## config.mk

```make
export PLATFORM = asap7
export DESIGN_NAME = generator_subchei_flat
export DESIGN_NICKNAME = d
export VERILOG_FILES = /design/src/rtl/generator_subchei_if.sv /design/src/rtl/generator_subchei.sv /design/src/flat_wrapper.sv
export SDC_FILE = /design/constraint.sdc
export NUM_CORES = 1
export LEC_CHECK = 0
export BUFFER_PORTS_ARGS = -buffer_cell BUFx2_ASAP7_75t_R
export CAP_MARGIN = 10
export CORE_MARGIN = 2
export CORE_UTILIZATION = 45
export CORNER = BC
export DETAILED_ROUTE_END_ITERATION = 8
export GPL_ROUTABILITY_DRIVEN = 0
export HOLD_SLACK_MARGIN = 15.0
export MAX_ROUTING_LAYER = M5
export PLACE_DENSITY = 0.67
export SKIP_LAST_GASP = 1
export SLEW_MARGIN = 20
export SYNTH_ARGS = -nofsm -noshare
export SYNTH_HDL_FRONTEND = slang
export SYNTH_SLANG_ARGS = --single-unit
```

## constraint.sdc

```tcl
# times in ps, capacitances in fF
create_clock -name clk -period 895 [get_ports clk]
set_input_delay 179 -clock clk [delete_from_list [all_inputs] [get_ports clk]]
set_output_delay 179 -clock clk [all_outputs]
set_load 0.5 [all_outputs]
```

## src/rtl/generator_subchei_if.sv

```systemverilog
// generator_subchei_if: key load, subkey stream and status bundle for the IDEA key schedule
interface generator_subchei_if;
  logic         start;
  logic [127:0] key;
  logic         sk_ready;
  logic         sk_valid;
  logic [15:0]  sk_out;
  logic [5:0]   sk_index;
  logic         busy;
  logic         done;
  modport master (input start, key, sk_ready, output sk_valid, sk_out, sk_index, busy, done);
  modport slave  (output start, key, sk_ready, input sk_valid, sk_out, sk_index, busy, done);
endinterface

```

## src/rtl/generator_subchei.sv

```systemverilog
// generator_subchei: IDEA key schedule, streams Z1..Z52 over valid/ready, rotating the key by 25 every 8 subkeys
module generator_subchei #(
  parameter int KEY_W       = 128,
  parameter int SK_W        = 16,
  parameter int NUM_SUBKEYS = 52,
  parameter int ROT         = 25
) (
  input logic clk,
  input logic rst,
  generator_subchei_if.master bus
);
  localparam logic [1:0] IDLE = 2'd0, EMIT = 2'd1, DONE = 2'd2;
  logic [1:0]       state;
  logic [KEY_W-1:0] key_reg;
  logic [KEY_W-1:0] win;
  logic [5:0]       idx;
  always_ff @(posedge clk or posedge rst)
    if (rst) begin
      state   <= IDLE;
      key_reg <= '0;
      idx     <= '0;
    end else if (state == IDLE) begin
      if (bus.start) begin
        key_reg <= bus.key;
        idx     <= '0;
        state   <= EMIT;
      end
    end else if (state == EMIT) begin
      if (bus.sk_ready) begin
        idx <= idx + 6'd1;
        if (idx[2:0] == 3'd7) key_reg <= {key_reg[KEY_W-ROT-1:0], key_reg[KEY_W-1:KEY_W-ROT]};
        if (idx == 6'(NUM_SUBKEYS - 1)) state <= DONE;
      end
    end else
      state <= IDLE;
  // Shift the selected 16-bit word to the top so the mux is a plain barrel shift
  assign win          = key_reg << {idx[2:0], 4'b0};
  assign bus.sk_out   = win[KEY_W-1 -: SK_W];
  assign bus.sk_index = idx;
  assign bus.sk_valid = state == EMIT;
  assign bus.busy     = state == EMIT;
  assign bus.done     = state == DONE;
endmodule

```

## src/flat_wrapper.sv

```systemverilog
// flat-port wrapper written by rule: the top's interface ports become plain ports
module generator_subchei_flat 
#(
  parameter int KEY_W       = 128,
  parameter int SK_W        = 16,
  parameter int NUM_SUBKEYS = 52,
  parameter int ROT         = 25
)
  (clk, rst, bus_start, bus_key, bus_sk_ready, bus_sk_valid, bus_sk_out, bus_sk_index, bus_busy, bus_done);
  generator_subchei_if bus_i ();
  input logic clk;
  input logic rst;
  input wire logic [$bits(bus_i.start)-1:0] bus_start;
  input wire logic [$bits(bus_i.key)-1:0] bus_key;
  input wire logic [$bits(bus_i.sk_ready)-1:0] bus_sk_ready;
  output wire logic [$bits(bus_i.sk_valid)-1:0] bus_sk_valid;
  output wire logic [$bits(bus_i.sk_out)-1:0] bus_sk_out;
  output wire logic [$bits(bus_i.sk_index)-1:0] bus_sk_index;
  output wire logic [$bits(bus_i.busy)-1:0] bus_busy;
  output wire logic [$bits(bus_i.done)-1:0] bus_done;
  assign bus_i.start = bus_start;
  assign bus_i.key = bus_key;
  assign bus_i.sk_ready = bus_sk_ready;
  assign bus_sk_valid = bus_i.sk_valid;
  assign bus_sk_out = bus_i.sk_out;
  assign bus_sk_index = bus_i.sk_index;
  assign bus_busy = bus_i.busy;
  assign bus_done = bus_i.done;
  generator_subchei #(.KEY_W(KEY_W), .SK_W(SK_W), .NUM_SUBKEYS(NUM_SUBKEYS), .ROT(ROT)) u_core (.clk(clk), .rst(rst), .bus(bus_i));
endmodule
```

==> impl_metrics.toml, run 1 <==
[run_status]
status = "finished clean"

[route]
routedWlPerCell_um = 3.080
drc = 0
num_vias = 11140
totalWireLength_mm = 4.244
drt_iter0_markers = 340
viasPerCell = 8.084
firstDrtPassIters = 4
drtAntennaViolNets = 0

[timing]
worst_pin_slew_ps = 254.1
fmax_mhz = 1652
hold_ws_ps = 42.24
period_needed_ps = 605.2
maxSlewViolCount = 0
finClkSkew_ps = 4.330
rsz0062_at_grt = "false"
tns_ps = 0
timing.final.ws_setup_ps = 289.8
slew_headroom_pct = 20.60
timing.final.crit_share_pct = 67.62
hold_violations = 0
setup_viol = 0

[yosys]
yosysTopAreaCell = "DFFASRHQNx1"
yosys-top-cells-count = "179 x NAND2x1, 150 x AO21x1, 136 x DFFASRHQNx1"
ys_ff_latch = 136
synth.top_cell.area_share_pct = 38.18
synthFlopType = "DFFASRHQNx1"
syn-instance-count = 1026
yosysWarnings = 1
synthesis.area_um2 = 135.0
avgSynthCellArea_um2 = 0.1316
async_flop_share_pct = 100.0
synth_most_common_cell = "NAND2x1"
synth-seq-area-share_pct = 38.18
yosysUniqueCellTypes = 26
ys_top_cells_by_area = "DFFASRHQNx1 38%, NAND2x1 12%, AOI21x1 11%"

[power_and_ir_drop]
p_leak_nw = 88.05
powerDensity_nw_per_um2 = 11490
vdd_ir_drop_max_mv = 4.229

[finish]
final_cell_area_um2 = 153.9
fillers = 1613
largest_reg_flops = 128
layout-drive-gt1-share_pct = 23.32
final_nets = 1371
synthToLayoutAreaGrowth_pct = 13.95
antenna_cells = 0

[floorplan]
die_w_um = 21.32
num_io_pins = 157
die_area_um2 = 454.7
fp-row-count = 63
start_util_pct = 46.09
die_y_um = 21.32
core_um2 = 293.0

[clock_tree]
postCtsSetupRepairBufs = 0
clock_latency_ps = 64
htree_num_levels = 4
clkTransAtPathRegs_ps = 12
cts.path.max_buffers = 2
cts_tree = "built"
hold_buffers = 0
clock_sinks = 136
post_cts_resized = 0
root_buffer = "BUFx4"
cts_buffers = 17

[worst_setup_path]
crit_chain = "BUFx3, INVx1, OA211x2, OR3x1, OA21x2, BUFx2"
critPathSlowestCell = "INVx1"
r2r_end = "u_core.key_reg[45]$_DFFE_PP0P_"
worstReg2RegStart = "u_core.state[1]$_DFFE_PP0P_"
rr_worst_depth = 6
cpPeakStageDelay_ps = 118
r2r_setup_slack_ps = 473
path_max_fanout = 68
path_class = "reg -> out"
end_kind = "output pin"
worstPathArrival_ps = 426
required_ps = 716
start_kind = "flip-flop"

[placed_design]
pre_cts_slack_ps = 369.1
io_buffers = 156
placed_cell_area_um2 = 147.7
hpwl_mm = 3.084

[grt]
grt_pass1_wl_mm = 6.110
grt_pass1_vias = 9768
gr-total-overflow = 0
grt_max_degree = 133
grtUsageTotal_pct = 14.23

[worst_hold_path]
whs_endpoint = "u_core.key_reg[28]$_DFFE_PP0P_"
hold_depth = 1
hold_class = "reg -> reg"
min_from = "u_core.key_reg[28]$_DFFE_PP0P_"

[flow_run]
drv_cap = 0
==> cell usage in the layout (no fill, tap or decap) <==
master,instances
BUFx12,2
BUFx6f,4
AND4x1,128
AND2x4,1
BUFx10,16
AND5x1,1
BUFx16f,3
BUFx8,3
BUFx4,1
AOI21x1,129
NOR2x1,4
AO21x1,150
INVx5,3
INVx3,7
OAI21x1,17
OA21x2,17
AO31x2,1
OR3x1,17
AND2x2,2
NAND3x1,1
OA211x2,48
NAND2x2,2
AND3x4,1
DFFASRHQNx1,136
AOI22x1,1
AND3x1,4
NAND2x1,179
BUFx2,157
INVx1,56
OR5x1,1
OR2x2,17
TIEHIx1,136
BUFx3,7
==> critical path: cells and delay by family, from the launching register on <==
| kind | cells | cell delay (ps) |
|---|---|---|
| AO/OA/AOI/OAI | 2 | 91 |
| AND/OR/NAND/NOR | 1 | 22 |
| flip-flops | 1 | 40 |
| buffers and inverters | 3 | 178 |
==> how the worst max path moves through the flow <==
stage / startpoint / endpoint / slack, ps / cells past startpoint
finish: u_core.bus.sk_index[1]$_DFFE_PP0P_ / bus_sk_out[10] / 290 / 6
global route: u_core.bus.sk_index[1]$_DFFE_PP0P_ / bus_sk_out[15] / 281 / 6
CTS: u_core.bus.sk_index[1]$_DFFE_PP0P_ / bus_sk_out[11] / 301 / 6
detailed placement: u_core.bus.sk_index[1]$_DFFE_PP0P_ / bus_sk_out[11] / 369 / 6
global placement: u_core.bus.sk_index[1]$_DFFE_PP0P_ / bus_sk_out[11] / 367 / 6
floorplan: rst / u_core.bus.sk_index[0]$_DFFE_PP0P_ / 462 / 1
==> routing by layer <==
metal | global-route usage, % | wire (um) | vias up
M2 | 25.19 | 1501 | 6195
M4 | 4.482 | 591 | 102
M7 | - | 0 | -
M6 | - | 0 | 0
M3 | 21.09 | 2006 | 935
M5 | 2.728 | 144 | 0
M1 | - | - | 3908
==> kinds of logic (layout without fill, tap and decap cells) <==
group | Yosys count | in the layout | share of synthesized area [%]
other cells | 1 | 136 | 0.03239
simple gates | 358 | 358 | 24.84
flops | 136 | 136 | 38.18
compound gates | 363 | 363 | 28.04
buf+inv | 168 | 259 | 8.907
==> power breakdown <==
group | total [mW] | internal, mW | switching [mW]
Combinational | 0.946 | 0.455 | 0.491
Sequential | 0.578 | 0.412 | 0.166
Clock | 0.243 | 0.142 | 0.101
Total | 1.77 | 1.01 | 0.758
==> final cells by class <==
cell class | instances | area, um^2 | area share [%]
clock buffer | 23 | 4.432 | 2.880
clock inverter | 9 | 0.7436 | 0.4832
tie | 136 | 5.949 | 3.866
inverter | 57 | 2.522 | 1.639
tap | 126 | 3.674 | 2.388
timing repair buffer | 170 | 13.53 | 8.793
multi-input combinational | 721 | 71.47 | 46.45
sequential | 136 | 51.55 | 33.50
==> through the flow <==
stage                     power, mW  utilization [%]  instances
after floorplan               1.349                -       1161
after CTS                     1.744            52.19       1375
final                         1.768            52.52       1378
after global placement        1.497            50.42       1343
after detailed placement      1.505            50.42       1343
after global routing          1.808            52.52       1378
No activity file was read; power rests on OpenSTA's default activity.
==> run 2: changes to the inputs <==
- clock period: 895 -> 629 ps (I/O delays scaled with it)
==> run 2 against run 1 <==
Net effect:
- global-route usage grew 0.17 points
- largest power group unchanged
- combinational power is 41% higher
- critical path type unchanged
- sequential share of layout area increased by 0.054 points
- clock-buffer cell count fell by 3
==> impl_metrics.toml, run 2 (synthesized netlist as in run 1, its figures left out) <==
[run_status]
status = "finished clean"

[placed_design]
io_buffers = 156
hpwl_mm = 3.079
placed_cells = 1347
placed_cell_area_um2 = 148.8
pre_cts_slack_ps = 211.8

[finish]
finalNonFillerCells = 1379
largest_reg_flops = 128
mostFrequentLayoutCells = "179 x NAND2x1, 158 x BUFx2, 150 x AO21x1, 136 x DFFASRHQNx1, 136 x TIEHIx1"
fin_util_pct = 52.43
layout_commonest_cell = "NAND2x1"
synthToLayoutAreaGrowth_pct = 13.77
final_nets = 1372
antenna_cells = 0
fillers = 1630
layout-drive-gt1-share_pct = 23.38
final_cell_area_um2 = 153.6

[route]
viasPerCell = 8.131
m3_length_mm = 2.013
routedWlPerCell_um = 3.114
num_vias = 11210
firstDrtPassIters = 4
drtAntennaViolNets = 0
wl_m2_mm = 1.531
totalWireLength_mm = 4.294
drc = 0
drt_iter0_markers = 441
wl_m4_um = 578

[grt]
grt_pass1_wl_mm = 6.158
grt_max_degree = 136
grtUsageTotal_pct = 14.40
grt_pass1_vias = 9530
gr-total-overflow = 0

[floorplan]
die_area_um2 = 454.7
num_io_pins = 157
fp-row-count = 63
die_w_um = 21.32
die_y_um = 21.32
start_util_pct = 46.09
core_um2 = 293.0

[worst_setup_path]
r2r_setup_slack_ps = 213
crit_path_start = "u_core.bus.sk_index[0]$_DFFE_PP0P_"
required_ps = 503
start_kind = "flip-flop"
end_kind = "output pin"
crit_cells = 5
cpPeakStageDelay_ps = 108
rr_worst_depth = 6
critPathSlowestCell = "DFFASRHQNx1"
cp_num_buf_inv = 2
endpoint = "bus_sk_out[15]"
cp_top_family = "flip-flops"
crit_chain = "INVx1, OA211x2, AO21x1, OA21x2, BUFx2"
path_class = "reg -> out"
r2r_end = "u_core.key_reg[17]$_DFFE_PP0P_"
path_max_fanout = 27
worstPathArrival_ps = 363
worstReg2RegStart = "u_core.state[1]$_DFFE_PP0P_"

[timing]
hold_ws_ps = 42.14
timing.final.crit_share_pct = 77.70
maxSlewViolCount = 0
slew_headroom_pct = 22.57
setup_viol = 0
tns_ps = 0
timing.final.ws_setup_ps = 140.3
worst_pin_slew_ps = 247.8
finClkSkew_ps = 4.424
period_needed_ps = 488.7
hold_violations = 0
rsz0062_at_grt = "false"
fmax_mhz = 2046

[clock_tree]
post_cts_resized = 0
postCtsSetupRepairBufs = 0
clkTransAtPathRegs_ps = 13
root_buffer = "BUFx4"
cts_buffers = 17
clock_sinks = 136
htree_num_levels = 4
cts_tree = "built"
cts.path.max_buffers = 2
hold_buffers = 0
clock_latency_ps = 63

[power_and_ir_drop]
total_power_mw = 2.481
p_leak_nw = 86.99
vdd_ir_drop_max_mv = 6.677
powerDensity_nw_per_um2 = 16150

[worst_hold_path]
hold_class = "reg -> reg"

[flow_run]
drv_cap = 0
## run 2: cell count changes in the layout (fill, tap and decap cells not counted), sizes merged
cell | before | now
INV | 66 | 69
BUF | 193 | 191
## run 2: worst min path at each step
| stage | startpoint | end | slack, ps | cells past startpoint |
|---|---|---|---|---|
| 6_report | u_core.key_reg[22]$_DFFE_PP0P_ | u_core.key_reg[22]$_DFFE_PP0P_ | 42 | 1 |
| 5_1_grt | u_core.key_reg[22]$_DFFE_PP0P_ | u_core.key_reg[22]$_DFFE_PP0P_ | 43 | 1 |
| 4_1_cts | u_core.key_reg[25]$_DFFE_PP0P_ | u_core.key_reg[25]$_DFFE_PP0P_ | 42 | 1 |
| 3_5_place_dp | u_core.key_reg[28]$_DFFE_PP0P_ | u_core.key_reg[28]$_DFFE_PP0P_ | 41 | 1 |
| 3_3_place_gp | u_core.key_reg[28]$_DFFE_PP0P_ | u_core.key_reg[28]$_DFFE_PP0P_ | 41 | 1 |
| 2_1_floorplan | u_core.key_reg[16]$_DFFE_PP0P_ | u_core.key_reg[16]$_DFFE_PP0P_ | 40 | 1 |
## run 2: cell type report
type	instances	area, um^2	area share (%)
Sequential cell	136	51.55	33.56
Clock inverter	12	1.094	0.7118
Clock buffer	20	3.747	2.439
Tie cell	136	5.949	3.872
Multi-Input combinational cell	721	71.47	46.52
Inverter	57	2.522	1.642
Timing Repair Buffer	171	13.62	8.864
Tap cell	126	3.674	2.392
## run 2: report_power, final
group | switching, mW | total, mW | leakage, nW | internal, mW
Combinational | 0.694 | 1.33 | 65.5 | 0.636
Clock | 0.151 | 0.328 | 4.35 | 0.177
Sequential | 0.238 | 0.824 | 17.2 | 0.586
## run 2: per-layer routing
layer	GRT usage [%]	share of wire, %	up-vias
M7	-	0	-
M6	-	0	0
M5	2.728	4.0	0
M4	3.701	13	121
M3	21.40	47	982
M2	26.20	36	6199
M1	-	-	3910
## run 2: worst reg2reg max path, stage delays in order (launching register included)
cell,delay (ps)
DFFASRHQNx1,50
BUFx6f,31
AND2x4,138
BUFx6f,116
NAND2x1,36
AND4x1,28
AOI21x1,8
